## src/rtl/cordic_hyp_core.sv

```systemverilog
// Iterative hyperbolic CORDIC (rotation mode): cosh/sinh of a Q2.13 angle.
// Ports: clk, reset (async low), start, z_in -> busy, done, cosh_out, sinh_out, range_err.
// Optional input clamp with range flag: define CORDIC_HYP_RANGE_CHK_EN.
module cordic_hyp_core #(
  parameter int WIDTH = 16
) (
  input  logic             clk,
  input  logic             reset,
  input  logic             start,
  input  logic [WIDTH-1:0] z_in,
  output logic             busy,
  output logic             done,
  output logic [WIDTH-1:0] cosh_out,
  output logic [WIDTH-1:0] sinh_out,
  output logic             range_err
);

  typedef enum logic [1:0] {
    IDLE,
    RUN,
    DONE
  } state_t;

  state_t state_q, state_d;

  logic signed [WIDTH-1:0] x_q, x_d;
  logic signed [WIDTH-1:0] y_q, y_d;
  logic signed [WIDTH-1:0] z_q, z_d;
  logic [3:0]              step_q, step_d;
  logic [WIDTH-1:0]        cosh_q, cosh_d;
  logic [WIDTH-1:0]        sinh_q, sinh_d;
  logic                    done_q, done_d;

  logic [3:0]              sh;
  logic signed [WIDTH-1:0] t_val;
  logic signed [WIDTH-1:0] xs, ys;
  logic signed [WIDTH-1:0] z_load;
  logic signed [WIDTH-1:0] z_s;

  assign z_s = z_in;

`ifdef CORDIC_HYP_RANGE_CHK_EN
  logic flag_q, flag_d;
  logic rerr_q, rerr_d;
  logic oor;

  always_comb begin
    z_load = z_s;
    oor    = 1'b0;
    unique case (1'b1)
      (z_s > WIDTH'(9160)): begin
        z_load = WIDTH'(9160);
        oor    = 1'b1;
      end
      (z_s < -WIDTH'(9160)): begin
        z_load = -WIDTH'(9160);
        oor    = 1'b1;
      end
      default: ;
    endcase
  end

  assign range_err = rerr_q;
`else
  assign z_load    = z_s;
  assign range_err = 1'b0;
`endif

  // Shift schedule; iterations 4 and 13 are repeated.
  always_comb begin
    unique case (step_q)
      4'd0, 4'd1, 4'd2, 4'd3: sh = step_q + 4'd1;
      4'd14, 4'd15:           sh = step_q - 4'd1;
      default:                sh = step_q;
    endcase
  end

  // atanh(2^-i) in Q2.13
  always_comb begin
    unique case (sh)
      4'd1:    t_val = WIDTH'(4500);
      4'd2:    t_val = WIDTH'(2092);
      4'd3:    t_val = WIDTH'(1029);
      4'd4:    t_val = WIDTH'(513);
      4'd5:    t_val = WIDTH'(256);
      4'd6:    t_val = WIDTH'(128);
      4'd7:    t_val = WIDTH'(64);
      4'd8:    t_val = WIDTH'(32);
      4'd9:    t_val = WIDTH'(16);
      4'd10:   t_val = WIDTH'(8);
      4'd11:   t_val = WIDTH'(4);
      4'd12:   t_val = WIDTH'(2);
      4'd13:   t_val = WIDTH'(1);
      4'd14:   t_val = WIDTH'(1);
      default: t_val = '0;
    endcase
  end

  assign xs = x_q >>> sh;
  assign ys = y_q >>> sh;

  always_comb begin
    state_d = state_q;
    x_d     = x_q;
    y_d     = y_q;
    z_d     = z_q;
    step_d  = step_q;
    cosh_d  = cosh_q;
    sinh_d  = sinh_q;
    done_d  = 1'b0;
`ifdef CORDIC_HYP_RANGE_CHK_EN
    flag_d  = flag_q;
    rerr_d  = rerr_q;
`endif
    unique case (state_q)
      IDLE: begin
        if (start) begin
          state_d = RUN;
          x_d     = WIDTH'(9892);
          y_d     = '0;
          z_d     = z_load;
          step_d  = '0;
`ifdef CORDIC_HYP_RANGE_CHK_EN
          flag_d  = oor;
`endif
        end
      end
      RUN: begin
        if (!z_q[WIDTH-1]) begin
          x_d = x_q + ys;
          y_d = y_q + xs;
          z_d = z_q - t_val;
        end else begin
          x_d = x_q - ys;
          y_d = y_q - xs;
          z_d = z_q + t_val;
        end
        step_d = step_q + 4'd1;
        if (step_q == 4'd15) state_d = DONE;
      end
      DONE: begin
        cosh_d  = x_q;
        sinh_d  = y_q;
        done_d  = 1'b1;
        state_d = IDLE;
`ifdef CORDIC_HYP_RANGE_CHK_EN
        rerr_d  = flag_q;
`endif
      end
      default: state_d = IDLE;
    endcase
  end

  always_ff @(posedge clk or negedge reset) begin
    if (!reset) begin
      state_q <= IDLE;
      x_q     <= '0;
      y_q     <= '0;
      z_q     <= '0;
      step_q  <= '0;
      cosh_q  <= '0;
      sinh_q  <= '0;
      done_q  <= 1'b0;
`ifdef CORDIC_HYP_RANGE_CHK_EN
      flag_q  <= 1'b0;
      rerr_q  <= 1'b0;
`endif
    end else begin
      state_q <= state_d;
      x_q     <= x_d;
      y_q     <= y_d;
      z_q     <= z_d;
      step_q  <= step_d;
      cosh_q  <= cosh_d;
      sinh_q  <= sinh_d;
      done_q  <= done_d;
`ifdef CORDIC_HYP_RANGE_CHK_EN
      flag_q  <= flag_d;
      rerr_q  <= rerr_d;
`endif
    end
  end

  assign busy     = (state_q != IDLE);
  assign done     = done_q;
  assign cosh_out = cosh_q;
  assign sinh_out = sinh_q;

endmodule

```

## config.mk

```make
export PLATFORM = asap7
export DESIGN_NAME = cordic_hyp_core
export DESIGN_NICKNAME = d
export VERILOG_FILES = /design/src/rtl/cordic_hyp_core.sv
export SDC_FILE = /design/constraint.sdc
export NUM_CORES = 1
export LEC_CHECK = 0
export ABC_AREA = 1
export BUFFER_PORTS_ARGS = -buffer_cell BUFx4_ASAP7_75t_R
export CORE_UTILIZATION = 50
export CORNER = BC
export CTS_CLUSTER_DIAMETER = 20
export DETAILED_ROUTE_END_ITERATION = 8
export PLACE_DENSITY = 0.79
export SLEW_MARGIN = 10
export SYNTH_ARGS = -nofsm -noshare
export SYNTH_HDL_FRONTEND = slang
export SYNTH_SLANG_ARGS = --single-unit
export TNS_END_PERCENT = 10
```

## constraint.sdc

```tcl
# times in ps, capacitances in fF
create_clock -name clk -period 1244 [get_ports clk]
set_input_delay 248.8 -clock clk [delete_from_list [all_inputs] [get_ports clk]]
set_output_delay 248.8 -clock clk [all_outputs]
set_load 1 [all_outputs]
```

==> flow_summary.json, run 1 <==
{
  "clkSlewWorstSetupHoldPaths_ps": 22,
  "clock-sinks": 87,
  "m3WireLength_mm": 2.28,
  "r2r_cells": 22,
  "start_kind": "register",
  "root_buffer": "BUFx4",
  "cap_viol_max_count": 0,
  "timing.rr.start": "step_q[0]",
  "cts_tree": "built",
  "io_buffers": 52,
  "crit_arrival_ps": 713,
  "rows": 72,
  "worst_pin_slew_ps": 286,
  "worstSetupEndpointType": "register",
  "yosysTopAreaCell": "AOI21x1",
  "path_max_fanout": 42,
  "layout_min_cycle_time_ps": 672,
  "drive_gt1_frac": 0.138,
  "fillCellCount": 1961,
  "r2r_end": "x_q[15]",
  "area_delta_synth_final_pct": 3.37,
  "hold_violations": 0,
  "die_h_um": 21.7,
  "grt_first_pass_wirelength_mm": 7.18,
  "synthArstFlopShare": 1.00,
  "cts_setup_buffers": 0,
  "dieArea_sq_um": 472,
  "syn_inst": 1685,
  "synth_xor_area_frac": 0.0471,
  "dp_hpwl_mm": 3.47,
  "tns_ps": 0,
  "synth-seq-area-share": 0.170,
  "layout_commonest_cell": "AOI21x1",
  "wire_per_inst_um": 2.43,
  "avgSynthCellArea_sq_um": 0.115,
  "antenna_left": 0,
  "start_util": 0.509,
  "maxSlewViolCount": 0,
  "ys_ff_latch": 87,
  "status": "complete, no violations",
  "yosysTopAreaCellShare": 0.190,
  "worstHoldStart": "z_q[0]",
  "synthFlopType": "DFFASRHQNx1",
  "grt_pass1_vias": 13500,
  "num_vias": 15200,
  "clk_path_buf_depth": 2,
  "ys_warn_count": 1,
  "final_nets": 1762,
  "final_cell_mix": "AOI21x1, OAI21x1, INVx1",
  "path_class": "register to register",
  "diodes": 0,
  "routed_wl_mm": 4.58,
  "regArea_sq_um": 33.0,
  "cts_resized": 0,
  "rrSetupSlack_ps": 572,
  "max_clock_freq_mhz": 1490,
  "grt_max_degree": 88,
  "multiInputGateArea_sq_um": 143,
  "dr.first_iter.drc_count": 360,
  "hold_path_depth": 1,
  "grt_overflow": 0,
  "synth-adder-area-share": 0.00870,
  "syn_area_sq_um": 194,
  "drc": 0,
  "hold_end": "z_q[0]",
  "ios": 54,
  "first_pass_iters": 4,
  "synthSimpleGateAreaFrac": 0.231,
  "place.gp.congestion": 0.626,
  "setup_viol_count_final": 0,
  "coreArea_sq_um": 382,
  "hold_buffers": 0,
  "ys_types": 40,
  "grtUsageTotal": 0.117,
  "synth_comb_area_leader": "compound AO/OA/AOI/OAI gates",
  "synth_compound_area_frac": 0.447,
  "fin_area_sq_um": 201,
  "holdCritPathClass": "register to register",
  "die_w_um": 21.7,
  "slew_headroom": 0.107,
  "placed_area_sq_um": 199,
  "required_ps": 1285,
  "skew_ps": 5.06,
  "vias_per_cell": 8.09,
  "wl_m2_mm": 1.60,
  "ys_top_cells_by_area": "AOI21x1, OAI21x1, DFFASRHQNx1",
  "rsz0062_at_grt": "false",
  "fin_crit_sh": 0.540,
  "numCtsBuffers": 9,
  "dr_wl_m4_um": 593,
  "htreeDepth": 3,
  "insertion_delay_ps": 53
}
[sequential cells by signal, indices dropped and copies added (netlist names)]
signal,count
step_q,4
x_q,16
state_q,2
z_q,16
y_q,16
cosh_out,16
sinh_out,16
done,1
[routing by layer]
metal	up-vias	global-route usage	share of wire
M1	5643	-	-
M2	8409	0.280	0.35
M3	1097	0.237	0.50
M4	92	0.0288	0.13
M5	4	0.0199	0.019
M6	2	0.00145	0.0020
M7	-	0.000830	0.00066
[worst max path at each step]
| stage | start | endpoint | slack, ps | cells after the start |
|---|---|---|---|---|
| after floorplan | step_q[1] | y_q[14] | 793 | 23 |
| after global placement | step_q[0] | x_q[15] | 597 | 22 |
| after detailed placement | step_q[3] | x_q[14] | 590 | 20 |
| after CTS | step_q[3] | x_q[14] | 587 | 20 |
| after global routing | step_q[3] | y_q[14] | 553 | 21 |
| final | step_q[0] | x_q[15] | 572 | 22 |
[Yosys cell counts (all sizes together) (3+ instances only)]
| cell type | n |
|---|---|
| AOI21 | 317 |
| OAI21 | 307 |
| INV | 191 |
| NOR2 | 188 |
| NAND2 | 142 |
| BUF | 116 |
| AO21 | 88 |
| DFFASRHQN | 87 |
| XOR2 | 53 |
| AND2 | 44 |
| NAND3 | 36 |
| AND3 | 28 |
| OA21 | 15 |
| AO32 | 12 |
| NOR3 | 12 |
| AOI22 | 7 |
| FA | 7 |
| AO22 | 6 |
| OAI22 | 6 |
| OR2 | 5 |
| XNOR2 | 4 |
| OA211 | 3 |
| OR3 | 3 |
[through the flow]
| stage | instances | hold slack, ps | utilization | setup slack (ps) |
|---|---|---|---|---|
| final | 1885 | 40.4 | 0.526 | 572 |
| after global routing | 1885 | 42.6 | 0.526 | 553 |
| after CTS | 1885 | 40.2 | 0.526 | 587 |
| after detailed placement | 1869 | 40.1 | 0.522 | 590 |
| after global placement | 1869 | 39.1 | 0.522 | 597 |
| after floorplan | 1771 | 38.1 | - | 793 |
[cells by family (layout without fill, tap and decap cells)]
family,Yosys count,after routing
AND/OR/NAND/NOR,459,459
flip-flops,87,87
other,2,88
adder cells (fa/ha/maj),9,9
AO/OA/AOI/OAI,764,764
buffers and inverters,307,277
XOR/XNOR,57,57
[final cells by class]
type	count	share of cell area
tie cells	88	0.0192
repair buffers	70	0.0342
multi-input cells	1289	0.712
inverters	191	0.0419
clock inverters	6	0.00268
clock buffers	10	0.00544
well taps	144	0.0209
flip-flops and latches	87	0.164
[worst max-delay path, cell delays in order (launching register included)]
cell and delay [ps]:
DFFASRHQNx1 75, NOR2x2 32, NAND2x1 33, NAND2x1 14, NOR2x2 79, BUFx3 67, NOR2x1 38, INVx2 21
AOI21x1 16, OAI21x1 25, AND2x2 26, NAND2x1 9, OAI21x1 23, INVx2 17, NOR3x1 14, OAI21x1 14
NAND2x1 25, NOR2x1 23, AND2x2 23, NAND3x1 13, NAND2x1 10, AND2x2 17, OAI21x1 9
Power of run 1 is not shown: default switching activity piles up to over one toggle a cycle in this logic, so the estimate is an artifact.
==> inputs of run 2 (changes only) <==
==> constraint.sdc (replaced) <==
# times in ps, capacitances in fF
create_clock -name clk -period 630 [get_ports clk]
set_input_delay 126 -clock clk [delete_from_list [all_inputs] [get_ports clk]]
set_output_delay 126 -clock clk [all_outputs]
set_load 1 [all_outputs]
==> flow_summary.json, run 2 (synthesis results as in run 1) <==
{
  "grt_first_pass_wirelength_mm": 7.28,
  "insertion_delay_ps": 56,
  "numCtsBuffers": 9,
  "dp_hpwl_mm": 3.61,
  "diodes": 0,
  "cts_setup_buffers": 0,
  "vias_per_cell": 8.05,
  "routed_wl_mm": 4.62,
  "root_buffer": "BUFx4",
  "maxSlewViolCount": 0,
  "holdCritPathClass": "register to register",
  "dr.first_iter.drc_count": 291,
  "area_delta_synth_final_pct": 4.57,
  "max_clock_freq_mhz": 1780,
  "start_util": 0.509,
  "grt_max_degree": 88,
  "layout_commonest_cell": "AOI21x1",
  "ios": 54,
  "die_h_um": 21.7,
  "layout_min_cycle_time_ps": 561,
  "worstSetupEndpointType": "register",
  "coreArea_sq_um": 382,
  "worst_pin_slew_ps": 221,
  "first_pass_iters": 4,
  "die_w_um": 21.7,
  "place.gp.congestion": 0.631,
  "crit_arrival_ps": 603,
  "cts_tree": "built",
  "path_class": "register to register",
  "grtUsageTotal": 0.119,
  "hold_buffers": 0,
  "hold_violations": 0,
  "path_max_fanout": 38,
  "grt_overflow": 0,
  "wire_per_inst_um": 2.43,
  "setup_viol_count_final": 0,
  "slew_headroom": 0.310,
  "drc": 0,
  "antenna_left": 0,
  "drive_gt1_frac": 0.145,
  "cap_viol_max_count": 0,
  "start_kind": "register",
  "required_ps": 671,
  "clk_path_buf_depth": 2,
  "status": "complete, no violations",
  "final_nets": 1777,
  "final_cell_mix": "AOI21x1, OAI21x1, INVx1",
  "dieArea_sq_um": 472,
  "htreeDepth": 3,
  "fin_crit_sh": 0.891,
  "rows": 72,
  "grt_pass1_vias": 13800,
  "cts_resized": 0,
  "tns_ps": 0,
  "skew_ps": 5.70,
  "clkSlewWorstSetupHoldPaths_ps": 22,
  "clock-sinks": 87,
  "io_buffers": 52,
  "rsz0062_at_grt": "false",
  "num_vias": 15300
}
run 2: cell count changes in the layout (fill, tap and decap cells not counted), moves of 2 or more:
cell / previous run / this run
BUFx16f: 0 / 2
INVx3: 2 / 0
BUFx3: 18 / 24
BUFx6f: 0 / 7
INVx4: 1 / 4
run 2: area by class of cell:
class | instances | area (sq um)
well taps | 144 | 4.20
fillers | 1992 | 179
multi-input cells | 1289 | 143
clock buffers | 9 | 0.919
repair buffers | 85 | 9.07
flip-flops and latches | 87 | 33.0
inverters | 191 | 8.43
clock inverters | 7 | 0.875
tie cells | 88 | 3.85
run 2: worst max-delay path, cell delays in order (launching register included):
cell,delay [ps]
DFFASRHQNx1,75
NOR2x2,32
NAND2x1,31
NAND3x1,9
BUFx3,34
NAND2x1,40
NAND2x1,11
AOI21x1,14
OAI21x1,11
AOI21x1,12
NOR2x1,24
NAND3x1,23
OAI21x1,27
NAND3x1,37
NAND2x1,12
AOI21x1,14
NOR2x1,19
NAND2x1,16
NOR2x1,12
NAND3x1,11
NAND2x1,11
AND2x2,17
OAI21x1,8
run 2: through the flow:
step           hold slack [ps]  std cells  area, sq um   util  worst slack, ps
5_1_grt                   42.6       1900          203  0.532             47.4
3_5_place_dp              40.6       1882          201  0.526             85.1
4_1_cts                   40.9       1898          203  0.530             80.5
6_report                  41.4       1900          203  0.532             68.9
3_3_place_gp              39.2       1882          201  0.526             96.2
2_1_floorplan             38.1       1771          198      -              179
run 2: path summary, 6_finish.rpt:
path                       cells past startpoint      start  slack, ps  endpoint
max                                           22  step_q[3]         69   x_q[15]
min                                            1     z_q[0]         41    z_q[0]
max reg2reg                                   22  step_q[3]         69   x_q[15]
min reg2reg                                    1     z_q[0]         41    z_q[0]
max in group asynchronous                      3      reset        469    x_q[1]
min in group asynchronous                      2      reset         89    z_q[0]
run 2: per-layer routing:
| layer | routed length [um] | global-route usage | vias up |
|---|---|---|---|
| M1 | - | - | 5673 |
| M2 | 1640 | 0.278 | 8501 |
| M3 | 2340 | 0.244 | 1025 |
| M4 | 555 | 0.0356 | 91 |
| M5 | 79 | 0.0208 | 4 |
| M6 | 0 | 0 | 2 |
| M7 | 1 | 0 | - |
Power of run 2 is left out for the same reason.
==> inputs of run 3 (changes only) <==
--- a/config.mk
+++ b/config.mk
@@ -9,6 +9,7 @@
 export BUFFER_PORTS_ARGS = -buffer_cell BUFx4_ASAP7_75t_R
 export CORE_UTILIZATION = 50
 export CORNER = BC
+export CTS_BUF_LIST = BUFx8_ASAP7_75t_R
 export CTS_CLUSTER_DIAMETER = 20
 export DETAILED_ROUTE_END_ITERATION = 8
 export PLACE_DENSITY = 0.79
@@ -16,4 +17,3 @@
 export SYNTH_ARGS = -nofsm -noshare
 export SYNTH_HDL_FRONTEND = slang
 export SYNTH_SLANG_ARGS = --single-unit
-export TNS_END_PERCENT = 10
==> flow_summary.json, run 3 (synthesis results as in run 1) <==
{
  "clkSlewWorstSetupHoldPaths_ps": 15,
  "ios": 54,
  "final_nets": 1777,
  "vias_per_cell": 8.06,
  "slowest_stage": "DFFASRHQNx1",
  "place.gp.congestion": 0.631,
  "tns_ps": 0,
  "start_kind": "register",
  "fin_crit_sh": 0.892,
  "worst_pin_slew_ps": 223,
  "worstHoldStart": "z_q[0]",
  "hold_buffers": 0,
  "hold_end": "z_q[0]",
  "crit_family": "simple AND/OR/NAND/NOR gates",
  "htreeDepth": 3,
  "r2r_cells": 22,
  "area_delta_synth_final_pct": 4.91,
  "grtUsageTotal": 0.119,
  "slew_headroom": 0.302,
  "coreArea_sq_um": 382,
  "diodes": 0,
  "holdCritPathClass": "register to register",
  "crit_arrival_ps": 593,
  "grt_first_pass_wirelength_mm": 7.29,
  "rsz0062_at_grt": "false",
  "hold_violations": 0,
  "dr.first_iter.drc_count": 261,
  "routed_wl_mm": 4.62,
  "die_w_um": 21.7,
  "layout_min_cycle_time_ps": 562,
  "required_ps": 661,
  "setup_viol_count_final": 0,
  "first_pass_iters": 4,
  "grt_overflow": 0,
  "drive_gt1_frac": 0.145,
  "wire_per_inst_um": 2.43,
  "path_class": "register to register",
  "grt_pass1_vias": 13800,
  "crit_top_cell": "NOR2x1",
  "io_buffers": 52,
  "layout_commonest_cell": "AOI21x1",
  "drc": 0,
  "fillCellCount": 1988,
  "hold_path_depth": 1,
  "rows": 72,
  "cts_resized": 0,
  "clock-sinks": 87,
  "cp_cell_sequence": "NOR2x2, NOR2x1, NOR2x2, INVx2, BUFx3, OAI21x1, AOI21x1, NOR2x1, NAND2x2, NOR2x1, AOI21x1, NOR2x2, NAND2x1, AOI21x1, NOR2x1, NOR2x1, NAND2x1, NOR2x1, NAND2x1, NAND3x1, AND2x2, OAI21x1",
  "clk_path_buf_depth": 2,
  "dp_hpwl_mm": 3.61,
  "skew_ps": 4.18,
  "num_vias": 15300,
  "grt_max_degree": 88,
  "root_buffer": "BUFx8",
  "rrSetupSlack_ps": 68,
  "cts_setup_buffers": 0,
  "dieArea_sq_um": 472,
  "maxSlewViolCount": 0,
  "worstSetupEndpointType": "register",
  "r2r_end": "y_q[14]",
  "cap_viol_max_count": 0,
  "die_h_um": 21.7,
  "cts_tree": "built",
  "max_clock_freq_mhz": 1780,
  "timing.rr.start": "step_q[0]",
  "path_max_fanout": 15,
  "start_util": 0.509,
  "insertion_delay_ps": 47,
  "final_cell_mix": "AOI21x1, OAI21x1, INVx1",
  "worst-path-buf-inv": 2,
  "status": "complete, no violations",
  "critical_path.max_stage_delay_ps": 73,
  "numCtsBuffers": 9,
  "antenna_left": 0
}
run 3: changes by cell type in the layout (fill, tap and decap cells not counted):
cell	change
BUFx4	-9
BUFx8	+9
run 3: through the flow:
stage | cell area, sq um | utilization | setup slack (ps) | hold slack, ps | std cells
after detailed placement | 201 | 0.526 | 85.1 | 40.6 | 1882
after floorplan | 198 | - | 179 | 38.1 | 1771
after global routing | 204 | 0.534 | 48.1 | 42.4 | 1900
after global placement | 201 | 0.526 | 96.2 | 39.2 | 1882
after CTS | 203 | 0.532 | 81.3 | 40.8 | 1898
final | 204 | 0.534 | 67.9 | 41.3 | 1900
run 3: worst max-delay path by stage:
stage              start       to  slack, ps  cells after the start
2_1_floorplan  step_q[1]  y_q[14]        179                     23
3_3_place_gp   step_q[3]  y_q[14]         96                     23
3_5_place_dp   step_q[0]  y_q[14]         85                     22
4_1_cts        step_q[0]  y_q[14]         81                     22
5_1_grt        step_q[0]  y_q[14]         48                     22
6_report       step_q[0]  y_q[14]         68                     22
run 3: area by class of cell:
class / instances / area [sq um] / share of cell area
Timing Repair Buffer: 85 / 9.07 / 0.0445
Clock buffer: 9 / 1.57 / 0.00772
Inverter: 191 / 8.43 / 0.0413
Sequential cell: 87 / 33.0 / 0.162
Clock inverter: 7 / 0.875 / 0.00429
Tie cell: 88 / 3.85 / 0.0189
Multi-Input combinational cell: 1289 / 143 / 0.701
Tap cell: 144 / 4.20 / 0.0206
run 3: per-layer routing:
| metal | vias to the layer above | GRT usage | routed length [um] |
|---|---|---|---|
| M1 | 5673 | - | - |
| M2 | 8519 | 0.277 | 1630 |
| M3 | 1041 | 0.245 | 2330 |
| M4 | 84 | 0.0356 | 574 |
| M5 | 0 | 0.0218 | 83 |
| M6 | 0 | 0 | 0 |
| M7 | - | 0 | 0 |
run 3: worst reg2reg max path, stage delays in order, from the launching register on:
cell and delay [ps]:
DFFASRHQNx1 73, NOR2x2 32, NOR2x1 32, NOR2x2 38
INVx2 49, BUFx3 41, OAI21x1 19, AOI21x1 12
NOR2x1 18, NAND2x2 21, NOR2x1 20, AOI21x1 35
NOR2x2 22, NAND2x1 17, AOI21x1 10, NOR2x1 19
NOR2x1 14, NAND2x1 16, NOR2x1 11, NAND2x1 12
NAND3x1 11, AND2x2 18, OAI21x1 9
Power of run 3 is left out for the same reason.
